`config.mk`:
```
export PLATFORM = asap7
export DESIGN_NAME = dma_prog_regs
export DESIGN_NICKNAME = d
export VERILOG_FILES = /design/src/rtl/dma_prog_regs.sv
export SDC_FILE = /design/constraint.sdc
export NUM_CORES = 1
export LEC_CHECK = 0
export BUFFER_PORTS_ARGS = -buffer_cell BUFx3_ASAP7_75t_R
export CAP_MARGIN = 20
export CORE_AREA = 1.5 1.5 31.6 16.8
export CORNER = TC
export CTS_CLUSTER_DIAMETER = 30
export DETAILED_ROUTE_END_ITERATION = 10
export DIE_AREA = 0 0 33.1 18.3
export SLEW_MARGIN = 10
export SYNTH_ARGS = -nofsm -noshare
export SYNTH_HDL_FRONTEND = slang
export SYNTH_SLANG_ARGS = --single-unit
```
`constraint.sdc`:
```
# times in ps, capacitances in fF
create_clock -name clk -period 1390 [get_ports clk]
set_input_delay 417 -clock clk [delete_from_list [all_inputs] [get_ports clk]]
set_output_delay 417 -clock clk [all_outputs]
set_load 2 [all_outputs]
```
`src/rtl/dma_prog_regs.sv`:
```
// DMA program-mode register file: decodes edge-qualified CPU I/O accesses into base/mode/control state.
// Optional DMA_PROG_SINGLE_BIT_CMD_EN enables the single-bit request (+1) and mask (+2) commands.
module dma_prog_regs #(
  parameter int NUM_CH = 4,
  parameter int CNT_W  = 16,
  parameter int A_W    = 4
) (
  input  logic                    clk,
  input  logic                    reset,
  input  logic                    cs_n,
  input  logic                    hlda,
  input  logic                    ior_n,
  input  logic                    iow_n,
  input  logic [A_W-1:0]          addr_l,
  input  logic [7:0]              db_in,
  output logic [7:0]              db_out,
  output logic                    db_oe,
  input  logic [NUM_CH*CNT_W-1:0] curr_addr,
  input  logic [NUM_CH*CNT_W-1:0] curr_wc,
  input  logic [NUM_CH-1:0]       tc,
  input  logic [NUM_CH-1:0]       dreq_st,
  output logic [NUM_CH*CNT_W-1:0] base_addr,
  output logic [NUM_CH*CNT_W-1:0] base_wc,
  output logic [NUM_CH-1:0]       load_addr,
  output logic [NUM_CH-1:0]       load_wc,
  output logic [NUM_CH*6-1:0]     mode,
  output logic [7:0]              cmd,
  output logic [NUM_CH-1:0]       mask,
  output logic [NUM_CH-1:0]       sw_req,
  output logic                    mclr
);

  localparam int NB = CNT_W / 8;

  logic              ior_prev_reg, iow_prev_reg;
  logic              rd_ev, wr_ev, acc_ok;
  logic              chan_hit, ctrl_hit, wc_sel, ctrl_rd, ctrl_wr, mclr_ev, last_byte;
  logic [2:0]        ctrl_off;
  logic [1:0]        ch_idx, cmd_sel;
  logic [NUM_CH-1:0] chan_dec, ch_dec;
  logic [1:0]        bp_reg, mrc_reg;
  logic [7:0]        cmd_reg, db_out_reg, rd_data;
  logic [NUM_CH-1:0] mask_reg, tc_flag_reg, load_addr_reg, load_wc_reg;
  logic              db_oe_reg, mclr_reg;
  logic [5:0]        mode_sel;

  // Previous strobe levels reset low so a strobe held through reset release is not an edge.
  always_ff @(posedge clk or posedge reset) begin
    if (reset) begin
      ior_prev_reg <= 1'b0;
      iow_prev_reg <= 1'b0;
    end else begin
      ior_prev_reg <= ior_n;
      iow_prev_reg <= iow_n;
    end
  end

  assign acc_ok    = !cs_n && !hlda && (ior_n != iow_n);
  assign rd_ev     = acc_ok && !ior_n && ior_prev_reg;
  assign wr_ev     = acc_ok && !iow_n && iow_prev_reg;
  assign chan_hit  = addr_l < A_W'(2 * NUM_CH);
  assign ctrl_hit  = addr_l[3];
  assign ctrl_off  = addr_l[2:0];
  assign ch_idx    = addr_l[2:1];
  assign wc_sel    = addr_l[0];
  assign cmd_sel   = db_in[1:0];
  assign ctrl_rd   = rd_ev && ctrl_hit;
  assign ctrl_wr   = wr_ev && ctrl_hit;
  assign mclr_ev   = ctrl_wr && (ctrl_off == 3'd5);
  assign last_byte = bp_reg == 2'(NB - 1);

  // Selects of NUM_CH or above match no bit and so fall through as no-ops.
  always_comb begin
    chan_dec = '0;
    ch_dec   = '0;
    for (int i = 0; i < NUM_CH; i++) begin
      chan_dec[i] = chan_hit && (ch_idx == 2'(i));
      ch_dec[i]   = cmd_sel == 2'(i);
    end
  end

  genvar gi;
  generate
    for (gi = 0; gi < NUM_CH; gi++) begin : g_ch
      logic [CNT_W-1:0] base_addr_reg, base_wc_reg;
      logic [5:0]       mode_reg;

      always_ff @(posedge clk or posedge reset) begin
        if (reset) begin
          base_addr_reg <= '0;
          base_wc_reg   <= '0;
          mode_reg      <= '0;
        end else begin
          if (wr_ev && chan_dec[gi] && !wc_sel)
            base_addr_reg[8*bp_reg +: 8] <= db_in;
          if (wr_ev && chan_dec[gi] && wc_sel)
            base_wc_reg[8*bp_reg +: 8] <= db_in;
          if (ctrl_wr && (ctrl_off == 3'd3) && ch_dec[gi])
            mode_reg <= db_in[7:2];
        end
      end

      assign base_addr[gi*CNT_W +: CNT_W] = base_addr_reg;
      assign base_wc[gi*CNT_W +: CNT_W]   = base_wc_reg;
      assign mode[gi*6 +: 6]              = mode_reg;
    end
  endgenerate

`ifdef DMA_PROG_SINGLE_BIT_CMD_EN
  localparam bit SINGLE_BIT_EN = 1'b1;
  logic [NUM_CH-1:0] sw_req_reg, sw_req_next;

  // A terminal count cancels any pending software request on that channel.
  always_comb begin
    sw_req_next = sw_req_reg;
    if (ctrl_wr && (ctrl_off == 3'd1))
      sw_req_next = (sw_req_reg & ~ch_dec) | (ch_dec & {NUM_CH{db_in[2]}});
    sw_req_next = sw_req_next & ~tc;
  end

  always_ff @(posedge clk or posedge reset) begin
    if (reset)        sw_req_reg <= '0;
    else if (mclr_ev) sw_req_reg <= '0;
    else              sw_req_reg <= sw_req_next;
  end

  assign sw_req = sw_req_reg;
`else
  localparam bit SINGLE_BIT_EN = 1'b0;
  assign sw_req = '0;
`endif

  always_ff @(posedge clk or posedge reset) begin
    if (reset) begin
      bp_reg      <= '0;
      mrc_reg     <= '0;
      cmd_reg     <= '0;
      mask_reg    <= '1;
      tc_flag_reg <= '0;
    end else if (mclr_ev) begin
      bp_reg      <= '0;
      mrc_reg     <= '0;
      cmd_reg     <= '0;
      mask_reg    <= '1;
      tc_flag_reg <= '0;
    end else begin
      if (ctrl_hit && (ctrl_off == 3'd4) && (rd_ev || wr_ev))
        bp_reg <= '0;
      else if ((rd_ev || wr_ev) && chan_hit)
        bp_reg <= last_byte ? 2'd0 : bp_reg + 2'd1;

      if (ctrl_rd && (ctrl_off == 3'd6))
        mrc_reg <= '0;
      else if (ctrl_rd && (ctrl_off == 3'd3))
        mrc_reg <= (mrc_reg == 2'(NUM_CH - 1)) ? 2'd0 : mrc_reg + 2'd1;

      if (ctrl_wr && (ctrl_off == 3'd0))
        cmd_reg <= db_in;

      if (ctrl_wr && (ctrl_off == 3'd6))
        mask_reg <= '0;
      else if (ctrl_wr && (ctrl_off == 3'd7))
        mask_reg <= db_in[NUM_CH-1:0];
      else if (SINGLE_BIT_EN && ctrl_wr && (ctrl_off == 3'd2))
        mask_reg <= (mask_reg & ~ch_dec) | (ch_dec & {NUM_CH{db_in[2]}});

      // New terminal counts win over a same-cycle status-read clear.
      tc_flag_reg <= ((ctrl_rd && (ctrl_off == 3'd0)) ? '0 : tc_flag_reg) | tc;
    end
  end

  always_comb begin
    mode_sel = '0;
    for (int i = 0; i < NUM_CH; i++)
      if (mrc_reg == 2'(i)) mode_sel = mode[i*6 +: 6];
  end

  always_comb begin
    rd_data = '0;
    for (int i = 0; i < NUM_CH; i++)
      if (chan_dec[i])
        rd_data = wc_sel ? curr_wc[i*CNT_W + 8*32'(bp_reg) +: 8]
                         : curr_addr[i*CNT_W + 8*32'(bp_reg) +: 8];
    if (ctrl_hit) begin
      case (ctrl_off)
        3'd0:    rd_data = {4'(dreq_st), 4'(tc_flag_reg)};
        3'd3:    rd_data = {mode_sel, mrc_reg};
        3'd7:    rd_data = 8'(mask_reg);
        default: rd_data = '0;
      endcase
    end
  end

  always_ff @(posedge clk or posedge reset) begin
    if (reset) begin
      db_out_reg    <= '0;
      db_oe_reg     <= 1'b0;
      load_addr_reg <= '0;
      load_wc_reg   <= '0;
      mclr_reg      <= 1'b0;
    end else begin
      if (rd_ev) db_out_reg <= rd_data;
      if (rd_ev)              db_oe_reg <= 1'b1;
      else if (ior_n || cs_n) db_oe_reg <= 1'b0;
      load_addr_reg <= (wr_ev && !wc_sel && last_byte) ? chan_dec : '0;
      load_wc_reg   <= (wr_ev && wc_sel && last_byte) ? chan_dec : '0;
      mclr_reg      <= mclr_ev;
    end
  end

  assign db_out    = db_out_reg;
  assign db_oe     = db_oe_reg;
  assign load_addr = load_addr_reg;
  assign load_wc   = load_wc_reg;
  assign cmd       = cmd_reg;
  assign mask      = mask_reg;
  assign mclr      = mclr_reg;

endmodule

```
==> results.md, run 1 <==
- Worst slew pin tran: 240 ps
- CORE AREA: 455 µm²
- Yosys top cell by area: DFFASRHQNx1
- Leading cell type in the layout, fill and taps excluded: BUFx3
- Req. time, crit path: between 1000 and 1500 ps
- Crit path largest cell delay: roughly 84 ps
- Clock-pin slew on the worst setup and hold paths: 15 ps
- Peak VDD IR: 1.16 mV
- Critical path class: in -> reg
- Arrival @ worst endpoint: approximately 780 ps
- Drt drc: 0
- Vias: about 13,000
- Sum of negative setup slack: 0 ps
- Clk Latency, worst-skew pair: 81 ps
- Avg Cell Area, Syn: 0.133 µm²
- Area delta synth->final: 26.7%
- Yosys reg bits: 192
- Initial Util: 0.344
- Mapped cell area: about 160 µm²
- Share of cells above drive strength 1: 0.385
- H-tree levels: 4
- Drt via density: around 7.3
- Crit path capture type: flop
- Fin crit share: 0.510
- Final std cell area, no fill: 198 µm²
- WL/cell: 2.80 µm
- Die W: around 33 µm
- Total track usage: 0.0979
- Asr flop ratio synth: 1.00
- Post-CTS sizing: 0
- CTS max path bufs: 2
- WL final: 5.04 mm
- Most frequent cells in the layout: BUFx3, INVx1, DFFASRHQNx1, TIEHIx1, AO21x1
- Die Y-Extent: 18.3 µm
- Antenna viol nets, final: 0
- FP Rows: 56
- Yosys top cell area share: 0.465
- Layout filler cell count: between 2,000 and 2,500
- Post-place setup slack: 603 ps
- Critical path's slowest cell: BUFx3
- Sequential Area: 72.8 µm²
- First-pass GRT wire length: around 7.3 mm
- Tmin final: 710 ps
- HPWL Detailed: approximately 3.7 mm
- Slew Viols, Final: 0
- Leak pwr: 174 nW
- Vias in the first global route: 11,900
- TritonRoute pass-1 iters: 4
- Antenna cell count: 0
- Clk sink count: roughly 190
- Ys Warns: 1
- CTS Buf Count: 17
- Final hold violation count: 0
- Clock Root Buffer: BUFx8
- Max FO, Critical Path: 69
- Clock Skew: about 7.9 ps
- IO buf count: between 300 and 400
- Final setup vio count: 0
- Run status: finished clean
- Slew margin rel.: 0.251
- CTS tree: done
- Cell count after synthesis: about 1,200
- Max-Cap Viols: 0
- Setup bufs post-CTS: 0
- RSZ-0062 raised after global routing: no
- Top cells by area, synth: DFFASRHQNx1, AO21x1, OA21x2, INVx1, NAND2x1
- Synth unique cells: 44
- Finished Core Util: 0.436
- Most used DFF post-synth: DFFASRHQNx1
- Worst setup margin: 680 ps
- CTS hold repair buffers: 0
- Gr ovfl total: 0
- Iter 0 DRT Violations: 375
- Placed cell area: 191 µm²
- Cell Chain, Critical Path: BUFx3, BUFx3, AND2x4, AND2x2, AND4x2, NAND2x1, OA21x2
- Pwr Density: 2090 nW/µm²
- Multi-input gate area: 63.7 µm²
- Worst Setup Start Kind: input pin
- Die ar.: about 610 µm²
- Critical path's top delay family: simple AND/OR/NAND/NOR gates
- Hold Path Class: reg -> reg
- Largest net degree at the start of global routing: 108
- Nets: 1,799
- Io pins: 340
- Routability cong.: 0.576
- CP dominant cell by count: BUFx3
- Seq/Total Area, Yosys: 0.465
- Fmax achieved: 1.41 GHz
- Worst path bufs/invs: 2
cell families after synthesis:
logic type,Yosys count,share of synthesized area
compound gates,419,0.275
buf+inv,342,0.128
simple gates,223,0.129
flops,192,0.465
xor+xnor,2,0.00205
other cells,2,0.000559
layout make-up:
type	count	area share
Clock buffer	24	0.0332
Clock inverter	8	0.00596
Inverter	248	0.0554
Multi-Input combinational cell	644	0.321
Sequential cell	192	0.367
Tap cell	141	0.0207
Tie cell	196	0.0432
Timing Repair Buffer	346	0.153
cell usage after synthesis, drive strengths merged (2+ instances only):
master,number
AO221,6
AND3,41
OR3,23
OA33,2
AND4,9
OA21,135
AO21,171
AO32,5
BUF,94
OR5,2
OA211,61
INV,248
OR2,8
AOI21,4
AO222,3
AOI22,5
DFFASRHQN,192
NOR2,14
OA22,4
OAI21,16
OR4,7
NAND2,97
OAI22,2
AO22,2
AND2,21
power breakdown:
part	internal, mW	switching, mW	total (mW)
clock network	0.102	0.0706	0.173
registers	0.121	0.00594	0.127
logic	0.0548	0.0596	0.114
total	0.278	0.136	0.414
per-layer routing:
layer,global-route usage,share of wire,wire length (µm),vias up
M1,-,-,-,4578
M2,0.234,0.38,1930,7248
M3,0.168,0.42,2140,1039
M4,0.0410,0.12,629,305
M5,0.0422,0.066,335,4
M6,0.00119,0.0012,6,2
M7,0,0,0,-
final timing paths:
path	startpoint	end	slack [ps]	depth (start not counted)
max in group asynchronous	reset	mask[2]	815	3
worst max register to register	bp_reg[0]	db_out[3]	981	9
worst min-delay path	db_out[4]	db_out[4]	57	1
worst max-delay path	addr_l[0]	g_ch[2].mode_reg[4]	680	7
worst min register to register	db_out[4]	db_out[4]	57	1
min in group asynchronous	reset	g_ch[1].base_wc_reg[6]	372	2
per-stage QoR:
step / cells / hold slack, ps / power, mW
finish: 1799 / 56.8 / 0.414
global route: 1799 / 58.8 / 0.428
CTS: 1799 / 57.3 / 0.417
detailed placement: 1767 / 57.6 / 0.244
global placement: 1767 / 57.3 / 0.243
floorplan: 1374 / 55.2 / 0.209
Power figures use the tool's default switching activity.
==> run 2: changes to the inputs <==
- ABC_AREA: unset -> 1
- CORE_AREA: 1.5 1.5 31.6 16.8 -> 1.5 1.5 32.6 17.3
- DIE_AREA: 0 0 33.1 18.3 -> 0 0 34.1 18.8
- clock period: 1390 -> 700 ps (I/O delays scaled with it)
==> results.md, run 2 <==
- Critical path class: in -> reg
- Most used DFF post-synth: DFFASRHQNx1
- Final hold violation count: 0 (unchanged)
- CTS Buf Count: 17 (unchanged)
- Arrival @ worst endpoint: 581 ps (-195 ps)
- Total track usage: 0.0945 (-0.00346)
- Clk sink count: 192 (unchanged)
- Top cells by area, synth: DFFASRHQNx1, NOR2x1, AO21x1, INVx1, OAI21x1
- WL/cell: 2.69 µm (-3.9%)
- Largest net degree at the start of global routing: 69 (-36%)
- Share of cells above drive strength 1: 0.280 (-0.105)
- Routability cong.: 0.587 (+1.9%)
- Drt drc: 0 (unchanged)
- WHS Path Cells: 1 (unchanged)
- Mapped cell area: 168 µm² (+7.3%)
- Nets: 1,890 (+5.1%)
- Antenna viol nets, final: 0 (unchanged)
- Die Y-Extent: 18.8 µm (+2.7%)
- CTS tree: done
- WL final: 5.11 mm (+1.2%)
- Synth unique cells: 39 (-11%)
- FF-to-FF path depth: 8 (-1)
- Fin crit share: 0.753
- Max-Cap Viols: 0 (unchanged)
- Cell count after synthesis: 1,265 (+7.2%)
- IO buf count: 335 (unchanged)
- Gr ovfl total: 0 (unchanged)
- Initial Util: 0.346 (+0.00132)
- Die ar.: 641 µm² (+5.8%)
- Sum of negative setup slack: 0 ps (unchanged)
- CORE AREA: 486 µm² (+6.9%)
- Max FO, Critical Path: 20 (-71%)
- Worst Setup Start Kind: input pin
- Peak VDD IR: 1.85 mV (+59%)
- Vias in the first global route: 11,900 (+0.24%)
- Fmax achieved: ~1.9 GHz
- RSZ-0062 raised after global routing: no
- Io pins: 340 (unchanged)
- Area delta synth->final: 25.2%
- Ys Warns: 1 (unchanged)
- Vias: 13,300 (+1.2%)
- Leading cell type in the layout, fill and taps excluded: BUFx3
- Top post-synthesis cells by count: INVx1, DFFASRHQNx1, NOR2x1, AO21x1, NAND2x1
- Crit path capture type: flop
- Finished Core Util: 0.433 (-0.00350)
- Yosys top cell by area: DFFASRHQNx1
- Slew Viols, Final: 0 (unchanged)
- Asr flop ratio synth: 1.00 (unchanged)
- Antenna cell count: 0 (unchanged)
- First-pass GRT wire length: 7.35 mm (+0.41%)
- Worst slew pin tran: 254 ps (+14.0 ps)
- CTS max path bufs: 2 (unchanged)
- H-tree levels: 4 (unchanged)
- Final setup vio count: 0 (unchanged)
- HPWL Detailed: 3.92 mm (+6.3%)
- Drt via density: 7.03 (-4.0%)
- TritonRoute pass-1 iters: 4 (unchanged)
- Run status: finished clean
- Yosys top cell area share: 0.433 (-0.0317)
- Slew margin rel.: 0.208 (-0.0437)
- Hold Path Class: reg -> reg
- Setup bufs post-CTS: 0 (unchanged)
- Clock-pin slew on the worst setup and hold paths: 14 ps (about the same)
- Pwr Density: 4020 nW/µm² (+92%)
- Avg Cell Area, Syn: 0.133 µm² (+0.12%)
- Count leader, synth: INVx1
- Req. time, crit path: 754 ps (-703 ps)
- Tmin final: around 530 ps
- Clock Root Buffer: BUFx8
- Iter 0 DRT Violations: 260 (-31%)
- Post-CTS sizing: 0 (unchanged)
- Most frequent cells in the layout: BUFx3, INVx1, DFFASRHQNx1, TIEHIx1, NOR2x1
- Layout filler cell count: 2,466 (+5.8%)
- Fin Hold WS: 57.0 ps (+0.251 ps)
- Die W: 34.1 µm (+3.0%)
- Leak pwr: 172 nW (-0.90%)
- Clk Latency, worst-skew pair: 82 ps (about the same)
- Seq/Total Area, Yosys: 0.433 (-0.0317)
- CTS hold repair buffers: 0 (unchanged)
- Yosys reg bits: 192 (unchanged)
- Clock Skew: 8.40 ps (+0.541 ps)
- FP Rows: 58 (+3.6%)
==> run 2: changes by cell type after synthesis, moves of 31 or more <==
cell and delta:
OA211x2 -60, OA21x2 -106, AOI21x1 +51, AO21x1 -31
OAI21x1 +60, NOR2x1 +118
==> run 2: where the power goes <==
group / total [mW] / switching (mW) / internal, mW
Combinational: 0.274 / 0.174 / 0.101
Sequential: 0.240 / 0.0101 / 0.230
Clock: 0.330 / 0.146 / 0.184
==> run 2: path summary, 6_finish.rpt <==
check / from / end / slack, ps
min: cmd[7] / cmd[7] / 57
max in group asynchronous: reset / g_ch[2].base_addr_reg[11] / 353
min reg2reg: cmd[7] / cmd[7] / 57
min in group asynchronous: reset / db_out[0] / 130
max reg2reg: bp_reg[1] / g_ch[0].base_addr_reg[9] / 282
max: addr_l[0] / g_ch[0].mode_reg[3] / 173
==> run 2: kinds of logic after synthesis <==
family,Yosys count,share of synthesized area
compound gates,324,0.205
buf+inv,327,0.113
other cells,2,0.000521
flops,192,0.433
xor+xnor,1,0.000954
simple gates,419,0.247
==> run 2: cell type report <==
type,instances,area (µm²),area share
tie cells,196,8.57,0.0408
well taps,146,4.26,0.0202
flip-flops and latches,192,72.8,0.346
clock inverters,12,1.66,0.00790
inverters,237,10.6,0.0505
multi-input cells,744,76.1,0.362
clock buffers,20,5.76,0.0274
repair buffers,348,30.6,0.145
==> run 2: through the flow <==
step / instances / worst slack (ps) / area [µm²] / total power [mW]
after floorplan: 1459 / 121 / 177 / 0.449
after global placement: 1863 / 111 / 203 / 0.518
after detailed placement: 1863 / 104 / 203 / 0.519
after CTS: 1895 / 190 / 210 / 0.850
after global routing: 1895 / 168 / 210 / 0.873
final: 1895 / 173 / 210 / 0.845
==> run 2: worst max-delay path: stages <==
cell and delay [ps]:
BUFx3 30, INVx2 59, OR3x1 80, NOR3x2 80, INVx2 65, OAI21x1 20
NAND2x1 15
==> run 2: metal layers <==
layer  global-route usage  wire, µm
M5                 0.0413       392
M4                 0.0394       564
M2                  0.230      2040
M6                0.00218        12
M7                      0         0
M3                  0.159      2100
==> run 3: changes to the inputs <==
- clock period: 700 -> 550 ps (I/O delays scaled with it)
==> results.md, run 3 (synthesis results as in run 2) <==
- Post-place setup slack: 53.4 ps (-50.5 ps)
- Clk Latency, worst-skew pair: 86 ps (+3 ps)
- Die W: 34.1 µm (unchanged)
- Iter 0 DRT Violations: 201 (-23%)
- Slew Viols, Final: 0 (unchanged)
- Run status: finished clean
- Total track usage: 0.0945 (about the same)
- Clock-pin slew on the worst setup and hold paths: 14 ps (about the same)
- Critical path class: in -> reg
- Most frequent cells in the layout: BUFx3, INVx1, DFFASRHQNx1, TIEHIx1, NOR2x1
- Final setup vio count: 0 (unchanged)
- Peak VDD IR: 2.55 mV (+38%)
- Slew margin rel.: 0.211 (+0.00293)
- IO buf count: 335 (unchanged)
- Clock Root Buffer: BUFx8
- Worst Setup Start Kind: input pin
- Req. time, crit path: 607 ps (-147 ps)
- H-tree levels: 4 (unchanged)
- Drt via density: 6.99 (-0.58%)
- FP Rows: 58 (unchanged)
- Clock Skew: 9.54 ps (+1.14 ps)
- Sum of negative setup slack: 0 ps (unchanged)
- CTS Buf Count: 17 (unchanged)
- HPWL Detailed: 3.92 mm (about the same)
- Vias: 13,300 (-0.22%)
- RSZ-0062 raised after global routing: no
- Worst setup margin: 130 ps (-43.0 ps)
- Layout filler cell count: 2,524 (+2.4%)
- Fin crit share: 0.764
- Fmax achieved: between 2 and 2.5 GHz
- CORE AREA: 486 µm² (unchanged)
- Leading cell type in the layout, fill and taps excluded: BUFx3
- Initial Util: 0.346 (unchanged)
- Area delta synth->final: 25.4%
- Antenna viol nets, final: 0 (unchanged)
- Max-Cap Viols: 0 (unchanged)
- Arrival @ worst endpoint: 477 ps (-104 ps)
- Setup bufs post-CTS: 0 (unchanged)
- Antenna cell count: 0 (unchanged)
- Die ar.: 641 µm² (unchanged)
- Gr ovfl total: 0 (unchanged)
- Share of cells above drive strength 1: 0.282 (+0.00287)
- Final hold violation count: 0 (unchanged)
- Die Y-Extent: 18.8 µm (unchanged)
- Finished Core Util: 0.433 (+0.000719)
- Worst slew pin tran: 253 ps (-0.938 ps)
- Leak pwr: 173 nW (+0.71%)
- Fin Hold WS: 56.8 ps (-0.189 ps)
- Vias in the first global route: 11,900 (+0.34%)
- CTS tree: done
- Nets: 1,898 (+0.42%)
- Max FO, Critical Path: 13 (-35%)
- Largest net degree at the start of global routing: 66 (-4.3%)
- Hold Path Class: reg -> reg
- Pwr Density: 5090 nW/µm² (+27%)
- Tmin final: 420 ps
- WL final: 5.09 mm (-0.33%)
- Io pins: 340 (unchanged)
- Drt drc: 0 (unchanged)
- Clk sink count: 192 (unchanged)
- WL/cell: 2.68 µm (-0.70%)
- CTS hold repair buffers: 0 (unchanged)
- Crit path capture type: flop
- Routability cong.: 0.586 (-0.19%)
- CTS max path bufs: 2 (unchanged)
- TritonRoute pass-1 iters: 4 (unchanged)
- First-pass GRT wire length: 7.34 mm (-0.22%)
- Post-CTS sizing: 0 (unchanged)
## run 3: cell types whose count changed in the layout (fill, tap and decap cells not counted)
cell          before  now
BUFx10             1    2
BUFx2              1    3
BUFx3            346  351
BUFx6f             2    5
BUFx8              2    3
CKINVDCx6p67       2    0
INVx3              3    4
INVx4              4    2
INVx5              3    4
INVx6              3    0
## run 3: final cells by class
type | instances | area, µm² | share of cell area
clock inverter | 7 | 0.612 | 0.00291
tap | 146 | 4.26 | 0.0202
multi-input combinational | 744 | 76.1 | 0.361
clock buffer | 24 | 6.28 | 0.0298
timing repair buffer | 356 | 31.4 | 0.149
tie | 196 | 8.57 | 0.0407
inverter | 237 | 10.6 | 0.0504
sequential | 192 | 72.8 | 0.346
## run 3: stage by stage
step                power, mW  area, µm²  instances
finish                   1.07        211       1902
global route             1.11        211       1902
CTS                      1.08        211       1902
detailed placement      0.663        204       1871
global placement        0.662        204       1871
floorplan               0.572        177       1459
## run 3: worst paths after layout
kind | start | to | slack [ps] | depth (start not counted)
max | addr_l[0] | g_ch[0].mode_reg[1] | 130 | 7
max reg2reg | bp_reg[0] | db_out[7] | 175 | 8
min in group asynchronous | reset | db_out[1] | 86 | 2
min | cmd[7] | cmd[7] | 57 | 1
min reg2reg | cmd[7] | cmd[7] | 57 | 1
max in group asynchronous | reset | g_ch[2].base_addr_reg[15] | 300 | 3
## run 3: layer usage
layer	vias up	share of wire	routed length (µm)	GRT usage
M1	4743	-	-	-
M2	7302	0.41	2100	0.233
M3	929	0.41	2110	0.162
M4	318	0.10	518	0.0358
M5	6	0.069	351	0.0372
M6	2	0.00079	4	0.000663
M7	-	0	0	0
## run 3: report_power, final
part           leakage [nW]  switching [mW]  internal [mW]
clock network          10.4           0.172          0.244
registers              28.5          0.0129          0.293
logic                   134           0.222          0.130
total                   173           0.407          0.666
## run 3: worst max-delay path, stage by stage
cell     delay [ps]
BUFx3            28
INVx2            21
OR3x1            68
NOR3x2           82
INVx2            63
OAI21x1          20
NAND2x1          14
